## src/rtl/maltsev_pkg.sv

```systemverilog
// maltsev_pkg: shared widths and call-controller state encoding,
// common to maltsev_call_ctrl and the generated root_* wrappers.
package maltsev_pkg;

  localparam int W_DEF = 16;

  localparam logic [2:0] ENC_IDLE  = 3'd0;
  localparam logic [2:0] ENC_START = 3'd1;
  localparam logic [2:0] ENC_WAIT  = 3'd2;
  localparam logic [2:0] ENC_HOLD  = 3'd3;
  localparam logic [2:0] ENC_ERROR = 3'd4;

  typedef enum logic [2:0] {
    S_IDLE  = ENC_IDLE,
    S_START = ENC_START,
    S_WAIT  = ENC_WAIT,
    S_HOLD  = ENC_HOLD,
    S_ERROR = ENC_ERROR
  } state_e;

endpackage

```

## src/rtl/maltsev_call_timer.sv

```systemverilog
// maltsev_call_timer: bounded wait counter with clear/enable;
// expire_o is high once TIMEOUT-1 enabled cycles have elapsed.
module maltsev_call_timer #(
  parameter int TIMEOUT = 1024
) (
  input  logic CLK,
  input  logic RST,
  input  logic clr_i,
  input  logic en_i,
  output logic expire_o
);

  localparam int TW = (TIMEOUT > 2) ? $clog2(TIMEOUT) : 1;

  logic [TW-1:0] cnt_q;
  logic [TW-1:0] cnt_d;

  assign expire_o = (cnt_q == TW'(TIMEOUT - 1));

  // Clear wins over enable; the count holds once expired.
  always_comb begin
    cnt_d = cnt_q;
    if (clr_i) begin
      cnt_d = '0;
    end else if (en_i && !expire_o) begin
      cnt_d = cnt_q + TW'(1);
    end
  end

  // Count register.
  always_ff @(posedge CLK or negedge RST) begin
    if (!RST) begin
      cnt_q <= '0;
    end else begin
      cnt_q <= cnt_d;
    end
  end

endmodule

```

## src/rtl/maltsev_call_ctrl.sv

```systemverilog
// maltsev_call_ctrl: drives one ST/RD/RES call into a root_*
// operator tree and returns RES downstream under valid/ack.
module maltsev_call_ctrl
  import maltsev_pkg::*;
#(
  parameter int W       = W_DEF,
  parameter int TIMEOUT = 1024,
  parameter int CW      = 16
) (
  input  logic          CLK,
  input  logic          RST,
  input  logic          REQ,
  output logic          ACK,
  input  logic [W-1:0]  A0,
  input  logic [W-1:0]  A1,
  input  logic [W-1:0]  A2,
  input  logic [W-1:0]  A3,
  input  logic [W-1:0]  A4,
  output logic          ST,
  input  logic          RD,
  input  logic [W-1:0]  RES,
  output logic [W-1:0]  IN0,
  output logic [W-1:0]  IN1,
  output logic [W-1:0]  IN2,
  output logic [W-1:0]  IN3,
  output logic [W-1:0]  IN4,
  output logic [W-1:0]  OUT,
  output logic          OUT_VLD,
  input  logic          OUT_ACK,
  output logic          ERR,
  input  logic          CLR,
  output logic          BUSY,
  output logic [CW-1:0] CNT
);

  state_e         state_q, state_d;
  logic           ack_q, ack_d;
  logic           st_q, st_d;
  logic           vld_q, vld_d;
  logic           err_q, err_d;
  logic           busy_q, busy_d;
  logic           rd_q;
  logic [W-1:0]   out_q, out_d;
  logic [CW-1:0]  cnt_q, cnt_d;
  logic [W-1:0]   in_q [5];
  logic [W-1:0]   in_d [5];
  logic           done;
  logic           expire;

  // Only a fresh rising edge of RD completes a call.
  assign done = RD & ~rd_q;

  maltsev_call_timer #(
    .TIMEOUT (TIMEOUT)
  ) u_timer (
    .CLK      (CLK),
    .RST      (RST),
    .clr_i    (state_q == S_START),
    .en_i     ((state_q == S_WAIT) && !done),
    .expire_o (expire)
  );

  // Next-state and registered-output values.
  always_comb begin
    state_d = state_q;
    out_d   = out_q;
    vld_d   = vld_q;
    err_d   = err_q;
    cnt_d   = cnt_q;
    in_d    = in_q;
    unique case (state_q)
      S_IDLE: begin
        if (REQ && ack_q) begin
          in_d    = '{A0, A1, A2, A3, A4};
          state_d = S_START;
        end
      end
      S_START: state_d = S_WAIT;
      S_WAIT: begin
        if (done) begin
          out_d   = RES;
          vld_d   = 1'b1;
          cnt_d   = cnt_q + CW'(1);
          state_d = S_HOLD;
        end else if (expire) begin
          err_d   = 1'b1;
          state_d = S_ERROR;
        end
      end
      S_HOLD: begin
        if (OUT_ACK) begin
          vld_d   = 1'b0;
          state_d = S_IDLE;
        end
      end
      S_ERROR: begin
        if (CLR) begin
          err_d   = 1'b0;
          state_d = S_IDLE;
        end
      end
      default: state_d = S_IDLE;
    endcase
    st_d   = (state_d == S_START);
    ack_d  = (state_d == S_IDLE);
    busy_d = (state_d != S_IDLE);
  end

  // State and output registers; reset aborts any call in flight.
  always_ff @(posedge CLK or negedge RST) begin
    if (!RST) begin
      state_q <= S_IDLE;
      ack_q   <= 1'b0;
      st_q    <= 1'b0;
      vld_q   <= 1'b0;
      err_q   <= 1'b0;
      busy_q  <= 1'b0;
      rd_q    <= 1'b0;
      out_q   <= '0;
      cnt_q   <= '0;
      in_q    <= '{default: '0};
    end else begin
      state_q <= state_d;
      ack_q   <= ack_d;
      st_q    <= st_d;
      vld_q   <= vld_d;
      err_q   <= err_d;
      busy_q  <= busy_d;
      rd_q    <= RD;
      out_q   <= out_d;
      cnt_q   <= cnt_d;
      in_q    <= in_d;
    end
  end

  assign ACK     = ack_q;
  assign ST      = st_q;
  assign OUT     = out_q;
  assign OUT_VLD = vld_q;
  assign ERR     = err_q;
  assign BUSY    = busy_q;
  assign CNT     = cnt_q;
  assign IN0     = in_q[0];
  assign IN1     = in_q[1];
  assign IN2     = in_q[2];
  assign IN3     = in_q[3];
  assign IN4     = in_q[4];

endmodule

```

## config.mk

```make
export PLATFORM = asap7
export DESIGN_NAME = maltsev_call_ctrl
export DESIGN_NICKNAME = d
export VERILOG_FILES = /design/src/rtl/maltsev_pkg.sv /design/src/rtl/maltsev_call_timer.sv /design/src/rtl/maltsev_call_ctrl.sv
export SDC_FILE = /design/constraint.sdc
export NUM_CORES = 1
export LEC_CHECK = 0
export ABC_AREA = 0
export BUFFER_PORTS_ARGS = -buffer_cell BUFx2_ASAP7_75t_R
export CORE_AREA = 1 1 13.6 13.8
export CORNER = WC
export CTS_CLUSTER_DIAMETER = 10
export DETAILED_ROUTE_END_ITERATION = 8
export DIE_AREA = 0 0 14.6 14.8
export PLACE_DENSITY = 0.85
export SLEW_MARGIN = 5
export SYNTH_ARGS = -nofsm -noshare
export SYNTH_HDL_FRONTEND = slang
export SYNTH_HIERARCHICAL = 1
export SYNTH_MINIMUM_KEEP_SIZE = 0
export SYNTH_SLANG_ARGS = --single-unit
```

## constraint.sdc

```tcl
# times in ps, capacitances in fF
create_clock -name CLK -period 1200 [get_ports CLK]
set_clock_uncertainty 10 [all_clocks]
set_input_delay 0 -clock CLK [delete_from_list [all_inputs] [get_ports CLK]]
set_output_delay 0 -clock CLK [all_outputs]
set_load 10 [all_outputs]
```

After elaboration in Yosys (flattened, before gate mapping) --
Cells that the tools add are included.
Word-level totals: bits in writable memories 0, bits in registers 131, memories 0, word-level logic and storage cells 60, output and inout port bits 117, memory bits (read-only) 0, bits in latches 0
Operators by class: equal/unequal tests 11, $lt $le $gt $ge 0, add/subtract/negate cells 2, $mul 0, reduce and logical (&&, ||, !) cells 15, divide/modulo/power cells 0, shift operators 0, muxes and demuxes 15, bitwise operators 2
Operators by type and width (number):
- 2-to-1 mux 10 bit | 2
- adder 16 x 1 -> 16 bit (second input constant) | 1
- 2-to-1 mux 3 bit | 5
- one-hot mux 3 bit (5 select lines) | 1
- adder 10 x 1 -> 10 bit (second input constant) | 1
- == test 10 bit (second input constant) | 1
- != test 2 bit (second input constant) | 4
- == test 3 x 1 -> 1 bit (second input constant) | 2
- == test 3 x 2 -> 1 bit (second input constant) | 2
- zero test 3 bit | 2
- nonzero test 2 bit | 3
- 2-to-1 mux 1 bit | 5
- one-hot mux 1 bit (2 select lines) | 2
- AND reduction 2 bit | 2
- AND reduction 4 bit | 1
- == test 3 bit (second input constant) | 1
- logical AND 1 bit | 3
- AND reduction 3 bit | 1
- nonzero test 3 bit | 1
- zero test 1 bit | 2
- != test 2 x 1 -> 1 bit (second input constant) | 1
- AND 1 bit | 1
- inverter 1 bit | 1

Depth between registers and ports, before layout --
Gate-level depths: netlist of run 1.
word-level depth 7, depth in mapped cells 8, gate-level depth less buffers 6

Hierarchy --
Netlist of run 1, hierarchy kept.
By module, submodules not included:
- maltsev_call_ctrl | seq. area each 45.869 sq um, area an instance 78.193 sq um, times used 1, cells an instance 527
- maltsev_call_timer | seq. area each 3.791 sq um, area an instance 8.179 sq um, times used 1, cells an instance 57

Worst setup path before layout of run 1 --
Ideal clock, no wire load.
path type flip-flop to flip-flop, start register state_q[1], end register u_timer.cnt_q[8], stages on the path, launching flop included 9, setup slack 720.7 ps, arrival time 436.0 ps, path buffers 2, cell sequence DFFASRHQNx1 -> INVx1 -> AND4x1 -> BUFx2 -> INVx1 -> OR4x1 -> NAND2x1 -> OA211x2 -> BUFx2
On the way: longest elaborated chain between the ends 4, elaborated cells between the ends (all ways) 6, classes of those cells eq/ne (2); mux (1); reduce/logical (3)
Ends and longest elaborated chain:
- from (decl) | line maltsev_call_ctrl.sv:36 | state_e state_q, state_d;
- from (signal assigned) | line maltsev_call_ctrl.sv:123 | state_q <= state_d;
- == test 3 x 2 -> 1 bit | line maltsev_call_ctrl.sv:59 | .en_i ((state_q == S_WAIT) && !done),
- logical AND 1 bit | line maltsev_call_ctrl.sv:59
- logical AND 1 bit | line maltsev_call_timer.sv:25 | end else if (en_i && !expire_o) begin
- nonzero test 2 bit (no source line)
- to (signal assigned) | line maltsev_call_timer.sv:35 | cnt_q <= cnt_d;
- to (decl) | line maltsev_call_timer.sv:15 | logic [TW-1:0] cnt_q;
Parallel ways exist; a longest one is shown, timed or not. A chain may end at the register's enable or synchronous reset.

Worst setup path after layout of run 1 --
start register state_q[1], end register in_q, in the netlist IN2[6]
On the way: longest elaborated chain between the ends 2
Ends and longest elaborated chain:
- zero test 3 bit | line maltsev_call_ctrl.sv:71 | unique case (state_q)
- AND reduction 2 bit (no source line)
- to (signal assigned) | line maltsev_call_ctrl.sv:132 | in_q <= in_d;
- to (decl) | line maltsev_call_ctrl.sv:45 | logic [W-1:0] in_q [5];
No other way between the ends.

==> results of run 1 <==
kinds of logic (layout without fill, tap and decap cells):
logic type      count (synthesis)  count (layout)  share of synthesized area, %
buf+inv                       162             729                          9.98
compound gates                116             116                          12.6
xor+xnor                       15              15                          2.79
flops                         131             131                          57.5
other cells                     2             131                         0.101
simple gates                  158             158                          17.0
synth_stat cells, types with 2 or more instances:
| cell type | instances | area (um^2) |
|---|---|---|
| TIEHIx1_ASAP7_75t_R | 2 | 0.0875 |
| OR4x1_ASAP7_75t_R | 13 | 1.33 |
| BUFx2_ASAP7_75t_R | 8 | 0.583 |
| OA211x2_ASAP7_75t_R | 2 | 0.233 |
| NOR2x1_ASAP7_75t_R | 3 | 0.262 |
| NOR3x1_ASAP7_75t_R | 2 | 0.321 |
| AND3x1_ASAP7_75t_R | 9 | 0.787 |
| AOI211x1_ASAP7_75t_R | 3 | 0.525 |
| BUFx3_ASAP7_75t_R | 18 | 1.57 |
| DFFASRHQNx1_ASAP7_75t_R | 131 | 49.7 |
| OR5x1_ASAP7_75t_R | 7 | 0.816 |
| AND4x1_ASAP7_75t_R | 7 | 0.714 |
| XNOR2x2_ASAP7_75t_R | 14 | 2.25 |
| AND2x2_ASAP7_75t_R | 96 | 8.40 |
| NAND2x1_ASAP7_75t_R | 7 | 0.612 |
| INVx3_ASAP7_75t_R | 2 | 0.146 |
| BUFx12f_ASAP7_75t_R | 2 | 0.525 |
| INVx1_ASAP7_75t_R | 131 | 5.73 |
| OA21x2_ASAP7_75t_R | 7 | 0.714 |
| OR3x1_ASAP7_75t_R | 10 | 0.875 |
| OAI21x1_ASAP7_75t_R | 2 | 0.233 |
| AO21x2_ASAP7_75t_R | 9 | 0.919 |
| AOI21x1_ASAP7_75t_R | 3 | 0.350 |
| AO21x1_ASAP7_75t_R | 89 | 7.79 |
layout by cell type (no fill, tap or decap), types with 3 or more instances in the layout:
| master | instances |
|---|---|
| TIEHIx1_ASAP7_75t_R | 131 |
| AND3x1_ASAP7_75t_R | 9 |
| INVx3_ASAP7_75t_R | 3 |
| OA21x2_ASAP7_75t_R | 7 |
| XNOR2x2_ASAP7_75t_R | 14 |
| INVx1_ASAP7_75t_R | 131 |
| BUFx2_ASAP7_75t_R | 564 |
| OR4x1_ASAP7_75t_R | 13 |
| AND2x2_ASAP7_75t_R | 96 |
| BUFx10_ASAP7_75t_R | 20 |
| AO21x2_ASAP7_75t_R | 9 |
| NAND2x1_ASAP7_75t_R | 7 |
| OR5x1_ASAP7_75t_R | 7 |
| AOI211x1_ASAP7_75t_R | 3 |
| OR3x1_ASAP7_75t_R | 10 |
| AND4x1_ASAP7_75t_R | 7 |
| DFFASRHQNx1_ASAP7_75t_R | 131 |
| AOI21x1_ASAP7_75t_R | 3 |
| BUFx8_ASAP7_75t_R | 6 |
| NOR2x1_ASAP7_75t_R | 3 |
| AO21x1_ASAP7_75t_R | 89 |
registers in the layout, indices dropped and copies added, names as in the netlist, 3 cells and up:
signal and flops:
IN4 16, u_timer/cnt_q 10, state_q 3, IN3 16, IN0 16, OUT 16, IN1 16, IN2 16
CNT 16
metal layers:
| layer | wire length (um) | vias to the layer above | GRT usage (%) |
|---|---|---|---|
| M7 | 0 | - | 0 |
| M6 | 1 | 0 | 0 |
| M5 | 191 | 4 | 4.85 |
| M4 | 502 | 184 | 5.48 |
| M3 | 1550 | 1098 | 29.3 |
| M2 | 791 | 4492 | 29.8 |
| M1 | - | 3047 | - |
power by group through the flow:
stage                     registers (mW)  clock network (mW)  logic [mW]
final                              0.172               0.109       0.347
after CTS                          0.169               0.107       0.322
after detailed placement           0.170                   0       0.299
after global placement             0.170                   0       0.297
after floorplan                    0.167                   0       0.246
after global routing               0.173               0.112       0.352
area by class of cell:
cell class                 instances  area [um^2]  share of cell area (%)
inverter                         134         5.93                    4.27
multi-input combinational        289         28.0                    20.2
clock buffer                      29         5.28                    3.80
timing repair buffer             565         41.4                    29.8
tap                               94         2.74                    1.97
sequential                       131         49.7                    35.8
tie                              131         5.73                    4.13
clock inverter                     1       0.0729                  0.0525
repair_timing:
action,CTS,global route
hold buffers,208,136
setup buffers,0,0
hold endpoints to repair,159,51
setup endpoints to repair,0,0
worst max-delay path, stage by stage (launching register included):
cell and delay (ps):
DFFASRHQNx1_ASAP7_75t_R 118, INVx1_ASAP7_75t_R 45, OR5x1_ASAP7_75t_R 144, INVx3_ASAP7_75t_R 119, BUFx2_ASAP7_75t_R 138, AND2x2_ASAP7_75t_R 62
BUFx2_ASAP7_75t_R 28, AO21x1_ASAP7_75t_R 25, BUFx2_ASAP7_75t_R 31
through the flow:
stage	instances	hold WS, ps	total power [mW]	cell area, um^2
6_report	1374	1.75	0.628	139
5_1_grt	1374	-2.31	0.638	139
4_1_cts	1238	-77.5	0.597	129
3_5_place_dp	1000	4.50	0.470	108
3_3_place_gp	1000	4.19	0.467	108
2_1_floorplan	713	-38.2	0.414	92.0
path summary, 6_finish.rpt:
kind | from | end | slack [ps] | cells past startpoint
max | state_q[1] | IN2[6] | 431 | 8
min | OUT_ACK | state_q[1] | 2 | 6
max reg2reg | state_q[1] | IN2[6] | 431 | 8
min reg2reg | u_timer/cnt_q[3] | u_timer/cnt_q[3] | 91 | 1
max in group asynchronous | RST | u_timer/cnt_q[0] | 1073 | 6
min in group asynchronous | RST | IN1[15] | 22 | 7
==> impl_metrics.sql, run 1 <==
INSERT INTO impl_metrics (metric_group, metric, value, unit) VALUES
('setup_path', 'crit_type', 'flip-flop to flip-flop', ''),
('finish', 'areaGrowthSynthToFinish', '60.7', '%'),
('synthesis', 'ys_warnings', '33', ''),
('sta', 'timing.fmax', '1300', 'MHz'),
('hold_path', 'hold_path_class', 'input pin to flip-flop', ''),
('sta', 'post-route-worst-setup-slack', '431', 'ps'),
('synthesis', 'netlist_cell_types', '31', ''),
('synthesis', 'synth-async-reset-ratio', '100', '%'),
('clocking', 'clkSlewWorstSetupHoldPaths', '21', 'ps'),
('sta', 'setup_tns', '0', 'ps'),
('synthesis', 'seq_area_frac_synth', '57.5', '%'),
('global_route', 'grt.total_usage', '14.1', '%'),
('synthesis', 'synth_area_per_cell', '0.148', 'um^2'),
('setup_path', 'cp.required', '1281', 'ps'),
('finish', 'filler_cell_count', '490', ''),
('clocking', 'clock_latency', '123', 'ps'),
('detailed_routing', 'routed_via_density', '6.42', ''),
('synthesis', 'syn_inst', '584', ''),
('power_and_ir_drop', 'static-leakage-power', '1610', 'nW'),
('detailed_routing', 'drt_iter0_markers', '278', ''),
('power_and_ir_drop', 'power.combinational.fraction', '55.2', '%'),
('clocking', 'tritoncts.num_buffers', '17', ''),
('sta', 'number_of_failing_hold_endpoints_at_the_final_stage', '0', ''),
('setup_path', 'worst_endpoint_data_arrival_time', '850', 'ps'),
('clocking', 'tritoncts_clock_tree', 'done', ''),
('global_route', 'grt_pass1_wl', '3800', 'um'),
('setup_path', 'worstSetupStartpointType', 'flip-flop', ''),
('job', 'count_of_maximum_capacitance_violations', '0', ''),
('die', 'fp.coreArea', '159', 'um^2'),
('clocking', 'clock_tree.htree_level_count', '4', ''),
('placement', 'pre_cts_ws', '512', 'ps'),
('run_status', 'outcome', 'finished clean', ''),
('clocking', 'clk_path_buf_depth', '2', ''),
('global_route', 'pin_count_of_the_biggest_net_entering_global_routing', '79', ''),
('sta', 'min_period_over_period', '64.1', '%'),
('finish', 'drive_above_1_share', '57.0', '%'),
('placement', 'hpwlAfterDp', '1380', 'um'),
('sta', 'finalSetupViolCount', '0', ''),
('detailed_routing', 'antenna_left', '0', ''),
('sta', 'worstMarginPinSlew', '270', 'ps'),
('finish', 'nets', '1371', ''),
('power_and_ir_drop', 'power.share.switching', '47.0', '%'),
('clocking', 'cts_num_sinks', '131', ''),
('setup_path', 'timing.critical_path.to_type', 'flip-flop', ''),
('synthesis', 'post_synth_instance_area', '86.4', 'um^2'),
('clocking', 'cts-root-buf', 'BUFx4_ASAP7_75t_R', ''),
('detailed_routing', 'vias', '8825', ''),
('placement', 'port_buffers', '218', ''),
('detailed_routing', 'drcViolationCount', '0', ''),
('die', 'initial_core_util', '54.3', '%'),
('power_and_ir_drop', 'seq_power_share', '27.4', '%'),
('die', 'placement_rows', '47', ''),
('power_and_ir_drop', 'clockPowerShare', '17.4', '%'),
('die', 'floorplan.die.width', '14.6', 'um'),
('sta', 'grt_setup_unrepaired', 'false', ''),
('finish', 'antenna_cells', '0', ''),
('detailed_routing', 'routedWlPerCell', '2.21', 'um'),
('power_and_ir_drop', 'power_density', '4520', 'nW/um^2'),
('synthesis', 'synth_ff_type', 'DFFASRHQNx1_ASAP7_75t_R', ''),
('synthesis', 'flip_flop_and_latch_count_after_synthesis', '131', ''),
('setup_path', 'peak_fanout_along_the_critical_path', '42', ''),
('power_and_ir_drop', 'internal_power', '0.331', 'mW'),
('sta', 'timing.final.crit_period', '769', 'ps'),
('sta', 'slew-limit-headroom', '15.6', '%'),
('detailed_routing', 'detail_route.first_pass.iterations', '4', ''),
('global_route', 'grt_overflow_total', '0', ''),
('power_and_ir_drop', 'ir_drop', '1600', 'uV'),
('global_route', 'grt_pass1_vias', '7351', ''),
('detailed_routing', 'total_wirelength_of_the_detailed_routed_design', '3040', 'um'),
('power_and_ir_drop', 'p_sw', '0.295', 'mW'),
('sta', 'finalMaxSlewViolations', '0', ''),
('die', 'design.die.area', '216', 'um^2'),
('die', 'io_pins', '219', ''),
('finish', 'post-route-util', '87.3', '%'),
('placement', 'gp_congestion', '0.570', ''),
('die', 'die_h', '14.8', 'um');
(Power assumes the default switching activity.)
==> run 2: changes to the inputs <==
CORE_AREA = 1 1 14.7 14.9   (was 1 1 13.6 13.8)
DIE_AREA = 0 0 15.7 15.9   (was 0 0 14.6 14.8)
PLACE_DENSITY = 0.77   (was 0.85)
clock period = 700 ps   (was 1200 ps; I/O delays follow)
==> run 2 against run 1 <==
Against the previous run: the flow now finishes with violations (negative hold slack); utilization decreased by 11 points; first-iteration DRC count shrank 31%; worst hold slack got worse by 7.8 ps; sequential share of layout area shrank 0.98 points; largest power group unchanged; highest routed layer is now M5.
==> impl_metrics.sql, run 2 (synthesis gave the netlist of run 1 again) <==
INSERT INTO impl_metrics (metric_group, metric, value, unit) VALUES
('detailed_routing', 'routed_via_density', '5.96', ''),
('finish', 'layout.cells.most_common_list', '611 x BUFx2_ASAP7_75t_R, 131 x DFFASRHQNx1_ASAP7_75t_R, 131 x TIEHIx1_ASAP7_75t_R, 131 x INVx1_ASAP7_75t_R, 96 x AND2x2_ASAP7_75t_R', ''),
('detailed_routing', 'total_wirelength_of_the_detailed_routed_design', '2750', 'um'),
('detailed_routing', 'detail_route.first_pass.iterations', '4', ''),
('clocking', 'clock_latency', '122', 'ps'),
('finish', 'nets', '1422', ''),
('placement', 'gp_congestion', '0.556', ''),
('setup_path', 'cp.required', '779', 'ps'),
('sta', 'timing.final.crit_period', '588', 'ps'),
('setup_path', 'worst_endpoint_data_arrival_time', '668', 'ps'),
('placement', 'port_buffers', '218', ''),
('detailed_routing', 'm2Wirelength', '791', 'um'),
('die', 'initial_core_util', '45.9', '%'),
('run_status', 'violations_in_the_final_reports', 'negative hold slack', ''),
('global_route', 'grt_pass1_wl', '3380', 'um'),
('detailed_routing', 'antenna_left', '0', ''),
('global_route', 'grt_pass1_vias', '6990', ''),
('sta', 'worstMarginPinSlew', '250', 'ps'),
('die', 'die_h', '15.9', 'um'),
('setup_path', 'peak_fanout_along_the_critical_path', '50', ''),
('sta', 'min_period_over_period', '84.0', '%'),
('global_route', 'grt.total_usage', '10.6', '%'),
('power_and_ir_drop', 'ir_drop', '2820', 'uV'),
('hold_path', 'hold_path_class', 'input pin to asynchronous set/reset pin', ''),
('global_route', 'grt_overflow_total', '0', ''),
('setup_path', 'worstSetupStartpointType', 'flip-flop', ''),
('sta', 'hold-worst-slack', '-6.06', 'ps'),
('sta', 'number_of_failing_hold_endpoints_at_the_final_stage', '4', ''),
('clocking', 'clkSlewWorstSetupHoldPaths', '23', 'ps'),
('detailed_routing', 'wl_m3', '1490', 'um'),
('finish', 'drive_above_1_share', '58.7', '%'),
('sta', 'finalMaxSlewViolations', '0', ''),
('sta', 'grt_setup_unrepaired', 'false', ''),
('die', 'floorplan.die.width', '15.7', 'um'),
('clocking', 'tritoncts.num_buffers', '17', ''),
('clocking', 'clock_tree.htree_level_count', '4', ''),
('detailed_routing', 'vias', '8549', ''),
('finish', 'multiInputGateArea', '28.0', 'um^2'),
('setup_path', 'critical_path.n_buffers_inverters', '5', ''),
('setup_path', 'crit_type', 'flip-flop to flip-flop', ''),
('detailed_routing', 'wl_m4', '313', 'um'),
('power_and_ir_drop', 'post-layout-total-power', '1.09', 'mW'),
('die', 'design.die.area', '250', 'um^2'),
('setup_path', 'cp_top_family', 'buffers and inverters', ''),
('sta', 'timing.fmax', '1700', 'MHz'),
('finish', 'register_area', '49.7', 'um^2'),
('detailed_routing', 'routedWlPerCell', '1.92', 'um'),
('die', 'io_pins', '219', ''),
('sta', 'finalSetupViolCount', '0', ''),
('die', 'fp.coreArea', '188', 'um^2'),
('sta', 'setup_tns', '0', 'ps'),
('clocking', 'clk_path_buf_depth', '2', ''),
('die', 'placement_rows', '51', ''),
('power_and_ir_drop', 'static-leakage-power', '1670', 'nW'),
('power_and_ir_drop', 'power_density', '7650', 'nW/um^2'),
('setup_path', 'critical_path.most_common_cell', 'BUFx2_ASAP7_75t_R', ''),
('finish', 'mostFrequentLayoutCell', 'BUFx2_ASAP7_75t_R', ''),
('clocking', 'cts_num_sinks', '131', ''),
('job', 'count_of_maximum_capacitance_violations', '0', ''),
('clocking', 'cts-root-buf', 'BUFx4_ASAP7_75t_R', ''),
('setup_path', 'slowest_delay', '118', 'ps'),
('global_route', 'pin_count_of_the_biggest_net_entering_global_routing', '83', ''),
('placement', 'hpwlAfterDp', '1350', 'um'),
('finish', 'antenna_cells', '0', ''),
('setup_path', 'timing.reg2reg.setup_slack', '112', 'ps'),
('run_status', 'outcome', 'finished with violations', ''),
('finish', 'areaGrowthSynthToFinish', '65.2', '%'),
('sta', 'slew-limit-headroom', '21.7', '%'),
('setup_path', 'timing.critical_path.to_type', 'flip-flop', ''),
('detailed_routing', 'drt_iter0_markers', '193', ''),
('clocking', 'tritoncts_clock_tree', 'done', ''),
('finish', 'filler_cell_count', '758', ''),
('setup_path', 'crit_slowest_cell', 'DFFASRHQNx1_ASAP7_75t_R', ''),
('detailed_routing', 'drcViolationCount', '0', ''),
('setup_path', 'worstPathCellList', 'INVx1, OR5x1, INVx3, BUFx6f, AND2x2, BUFx2, AO21x1, BUFx2', '');
==> run 2: cell count changes in the layout (fill, tap and decap cells not counted), sizes merged <==
cell / previous run / this run
BUF: 594 / 635
CKINVDC: 0 / 1
INV: 135 / 146
==> run 2: final cells by class <==
cell class | count | share of cell area (%)
flip-flops and latches | 131 | 34.8
repair buffers | 616 | 31.7
multi-input cells | 289 | 19.6
inverters | 134 | 4.16
tie cells | 131 | 4.02
clock buffers | 19 | 2.65
well taps | 102 | 2.08
clock inverters | 13 | 0.991
==> run 2: metrics by stage <==
step	instance area (um^2)	hold WS [ps]	std cells	worst slack, ps	util, %
2_1_floorplan	92.0	-38.2	713	221	-
3_3_place_gp	109	4.13	1008	191	57.7
3_5_place_dp	109	4.40	1008	185	57.7
4_1_cts	129	-79.5	1250	130	68.7
5_1_grt	143	1.62	1435	101	75.9
6_report	143	-6.06	1435	112	75.9
==> run 2: layer usage <==
layer  part of all wire (%)  track usage (%)  vias up
M7                        0                0        -
M6                        0                0        0
M5                      5.8             3.93        0
M4                       11             3.74      179
M3                       54             22.6      773
M2                       29             21.6     4446
M1                        -                -     3151
==> run 2: report_power, final <==
group / switching [mW] / total [mW] / internal (mW)
clock: 0.0777 / 0.174 / 0.0961
sequential: 0.0310 / 0.292 / 0.260
combinational: 0.407 / 0.627 / 0.218
==> run 2: timing repair <==
action,4_1_cts,5_1_grt
setup buffers,0,0
hold buffers,210,185
endpoints found under the hold margin,182,55
==> run 2: tightest hold or removal path: cells and delay by family <==
| family | cells | cell delay (ps) |
|---|---|---|
| buffers and inverters | 6 | 174 |
==> run 2: final timing paths <==
check                                 from      end  depth (start not counted)
worst min register to register     CNT[11]  CNT[11]                          1
min in group CLK                     A0[7]   IN0[7]                          6
max in group asynchronous              RST   OUT[3]                          6
worst min-delay path                   RST   IN4[0]                          6
worst max register to register  state_q[1]  IN0[14]                          8
worst max-delay path            state_q[1]  IN0[14]                          8
==> run 3: changes to the inputs <==
clock period = 500 ps   (was 700 ps; I/O delays follow)
==> run 3 against run 2 <==
Against the previous run: the flow now finishes without violations; flip-flop and latch count stayed put; via count is 0.22% higher; fmax is 19% higher; global-route usage is 0.20 points higher; sequential share of layout area hardly changed; first-iteration DRC count is 19% higher; total power is 39% higher; highest routed layer unchanged; largest power group unchanged; critical path depth stayed put; routed wire length is 1.1% lower.
==> impl_metrics.sql, run 3 (synthesis gave the netlist of run 1 again) <==
INSERT INTO impl_metrics (metric_group, metric, value, unit) VALUES
('run_status', 'outcome', 'finished clean', ''),
('setup_path', 'timing.reg2reg.worst_path_depth', '8', ''),
('setup_path', 'slowest_delay', '93', 'ps'),
('die', 'initial_core_util', '45.9', '%'),
('hold_path', 'hold_path.startpoint', 'A2[1]', ''),
('global_route', 'pin_count_of_the_biggest_net_entering_global_routing', '83', ''),
('sta', 'slew-limit-headroom', '25.3', '%'),
('finish', 'mostFrequentLayoutCell', 'BUFx2_ASAP7_75t_R', ''),
('setup_path', 'worstPathCellList', 'INVx2, OR5x1, INVx3, BUFx5, AND2x2, BUFx2, AO21x1, BUFx2', ''),
('placement', 'pre_cts_ws', '70.5', 'ps'),
('placement', 'port_buffers', '218', ''),
('power_and_ir_drop', 'ir_drop', '3450', 'uV'),
('clocking', 'cts-root-buf', 'BUFx4_ASAP7_75t_R', ''),
('setup_path', 'crit_slowest_cell', 'DFFASRHQNx1_ASAP7_75t_R', ''),
('sta', 'timing.fmax', '2020', 'MHz'),
('finish', 'areaGrowthSynthToFinish', '65.4', '%'),
('setup_path', 'worstSetupStartpointType', 'flip-flop', ''),
('clocking', 'clkSlewWorstSetupHoldPaths', '22', 'ps'),
('die', 'floorplan.die.width', '15.7', 'um'),
('sta', 'worstMarginPinSlew', '239', 'ps'),
('clocking', 'clock_latency', '121', 'ps'),
('setup_path', 'worst_endpoint_data_arrival_time', '573', 'ps'),
('placement', 'hpwlAfterDp', '1360', 'um'),
('die', 'placement_rows', '51', ''),
('power_and_ir_drop', 'power_density', '10700', 'nW/um^2'),
('detailed_routing', 'drcViolationCount', '0', ''),
('clocking', 'tritoncts.num_buffers', '17', ''),
('detailed_routing', 'routedWlPerCell', '1.90', 'um'),
('detailed_routing', 'drt_iter0_markers', '229', ''),
('detailed_routing', 'wl_m4', '312', 'um'),
('hold_path', 'whs_path_depth', '6', ''),
('sta', 'timing.final.crit_period', '495', 'ps'),
('clocking', 'clk_path_buf_depth', '2', ''),
('detailed_routing', 'antenna_left', '0', ''),
('global_route', 'grt.total_usage', '10.8', '%'),
('detailed_routing', 'routed_via_density', '5.97', ''),
('power_and_ir_drop', 'post-layout-total-power', '1.52', 'mW'),
('hold_path', 'hold_path_class', 'input pin to flip-flop', ''),
('die', 'design.die.area', '250', 'um^2'),
('detailed_routing', 'top_signal_layer_used', 'M5', ''),
('detailed_routing', 'wl_m3', '1420', 'um'),
('die', 'fp.coreArea', '188', 'um^2'),
('setup_path', 'cp_top_family', 'buffers and inverters', ''),
('clocking', 'cts_hold_buffers', '214', ''),
('sta', 'finalSetupViolCount', '0', ''),
('setup_path', 'worst_reg2reg_endpoint', 'IN0[14]', ''),
('finish', 'nets', '1422', ''),
('clocking', 'clock_tree.htree_level_count', '4', ''),
('detailed_routing', 'vias', '8568', ''),
('job', 'count_of_maximum_capacitance_violations', '0', ''),
('finish', 'filler_cell_count', '756', ''),
('clocking', 'postCtsSetupBuffers', '0', ''),
('setup_path', 'critical_path.most_common_cell', 'BUFx2_ASAP7_75t_R', ''),
('setup_path', 'peak_fanout_along_the_critical_path', '20', ''),
('clocking', 'cts_num_sinks', '131', ''),
('finish', 'antenna_cells', '0', ''),
('setup_path', 'critical_path.n_buffers_inverters', '5', ''),
('finish', 'layout.cells.most_common_list', '608 x BUFx2_ASAP7_75t_R, 131 x DFFASRHQNx1_ASAP7_75t_R, 131 x TIEHIx1_ASAP7_75t_R, 131 x INVx1_ASAP7_75t_R, 96 x AND2x2_ASAP7_75t_R', ''),
('sta', 'min_period_over_period', '99.0', '%'),
('sta', 'post-route-worst-setup-slack', '4.89', 'ps'),
('sta', 'number_of_failing_hold_endpoints_at_the_final_stage', '0', ''),
('setup_path', 'timing.reg2reg.setup_slack', '5', 'ps'),
('global_route', 'grt_pass1_vias', '7025', ''),
('placement', 'gp_congestion', '0.570', ''),
('global_route', 'grt_overflow_total', '0', ''),
('clocking', 'tritoncts_clock_tree', 'done', ''),
('hold_path', 'worstHoldEndpoint', 'IN2[1]', ''),
('finish', 'cell_area_after_layout', '143', 'um^2'),
('setup_path', 'cp.required', '578', 'ps'),
('finish', 'drive_above_1_share', '58.7', '%'),
('setup_path', 'timing.critical_path.to_type', 'flip-flop', ''),
('placement', 'placed_cell_area', '110', 'um^2'),
('setup_path', 'worst_r2r_startpoint', 'state_q[0]', ''),
('detailed_routing', 'total_wirelength_of_the_detailed_routed_design', '2720', 'um'),
('die', 'io_pins', '219', ''),
('die', 'die_h', '15.9', 'um'),
('sta', 'finalMaxSlewViolations', '0', ''),
('setup_path', 'crit_type', 'flip-flop to flip-flop', ''),
('detailed_routing', 'detail_route.first_pass.iterations', '4', ''),
('global_route', 'grt_pass1_wl', '3430', 'um'),
('detailed_routing', 'm2Wirelength', '816', 'um'),
('power_and_ir_drop', 'static-leakage-power', '1680', 'nW');
[run 3: changes by cell type in the layout (fill, tap and decap cells not counted)]
| cell | change |
|---|---|
| BUFx2_ASAP7_75t_R | -3 |
| INVx5_ASAP7_75t_R | -3 |
| BUFx10_ASAP7_75t_R | +2 |
| BUFx3_ASAP7_75t_R | +2 |
| BUFx5_ASAP7_75t_R | +1 |
| BUFx6f_ASAP7_75t_R | +1 |
| BUFx8_ASAP7_75t_R | +1 |
| CKINVDCx5p33_ASAP7_75t_R | -1 |
| INVx3_ASAP7_75t_R | -1 |
| INVx4_ASAP7_75t_R | +1 |
[run 3: report_power, final]
group	total [mW]	leakage [nW]	internal, mW	switching [mW]
registers	0.405	301	0.365	0.0397
clock network	0.252	104	0.150	0.102
logic	0.866	1280	0.297	0.568
[run 3: worst register-to-register path, delay by kind of cell (launching register included)]
kind	cells	stage delay (ps)
compound gates	1	26
flops	1	93
simple gates	2	128
buf+inv	5	206
[run 3: metal layers]
| metal | track usage (%) | vias to the layer above |
|---|---|---|
| M1 | - | 3151 |
| M2 | 22.9 | 4448 |
| M3 | 22.6 | 772 |
| M4 | 3.63 | 197 |
| M5 | 3.93 | 0 |
| M6 | 0 | 0 |
| M7 | 0 | - |
[run 3: worst max path at each step]
stage / from / to / slack [ps] / cells past startpoint
6_report: state_q[0] / IN0[14] / 5 / 8
5_1_grt: state_q[0] / IN0[14] / -3 / 8
4_1_cts: state_q[0] / IN0[14] / 21 / 8
3_5_place_dp: rd_q / u_timer/cnt_q[7] / 71 / 6
3_3_place_gp: u_timer/cnt_q[4] / BUSY / 70 / 6
2_1_floorplan: state_q[1] / u_timer/cnt_q[8] / 21 / 8
[run 3: cell type report]
cell class / instances / area (um^2) / share of cell area, %
clock inverter: 9 / 0.802 / 0.561
tap: 102 / 2.97 / 2.08
timing repair buffer: 616 / 45.4 / 31.7
inverter: 134 / 5.93 / 4.15
tie: 131 / 5.73 / 4.01
multi-input combinational: 289 / 28.0 / 19.6
sequential: 131 / 49.7 / 34.8
clock buffer: 23 / 4.43 / 3.10
[run 3: per-stage QoR]
| stage | TNS, ps | utilization (%) | cells | hold slack (ps) |
|---|---|---|---|---|
| finish | 0 | 76.0 | 1435 | 4.41 |
| global route | -4.15 | 76.0 | 1435 | 0.00552 |
| CTS | 0 | 69.4 | 1265 | -78.9 |
| detailed placement | 0 | 58.2 | 1019 | 4.87 |
| global placement | 0 | 58.2 | 1019 | 4.43 |
| floorplan | 0 | - | 713 | -38.2 |
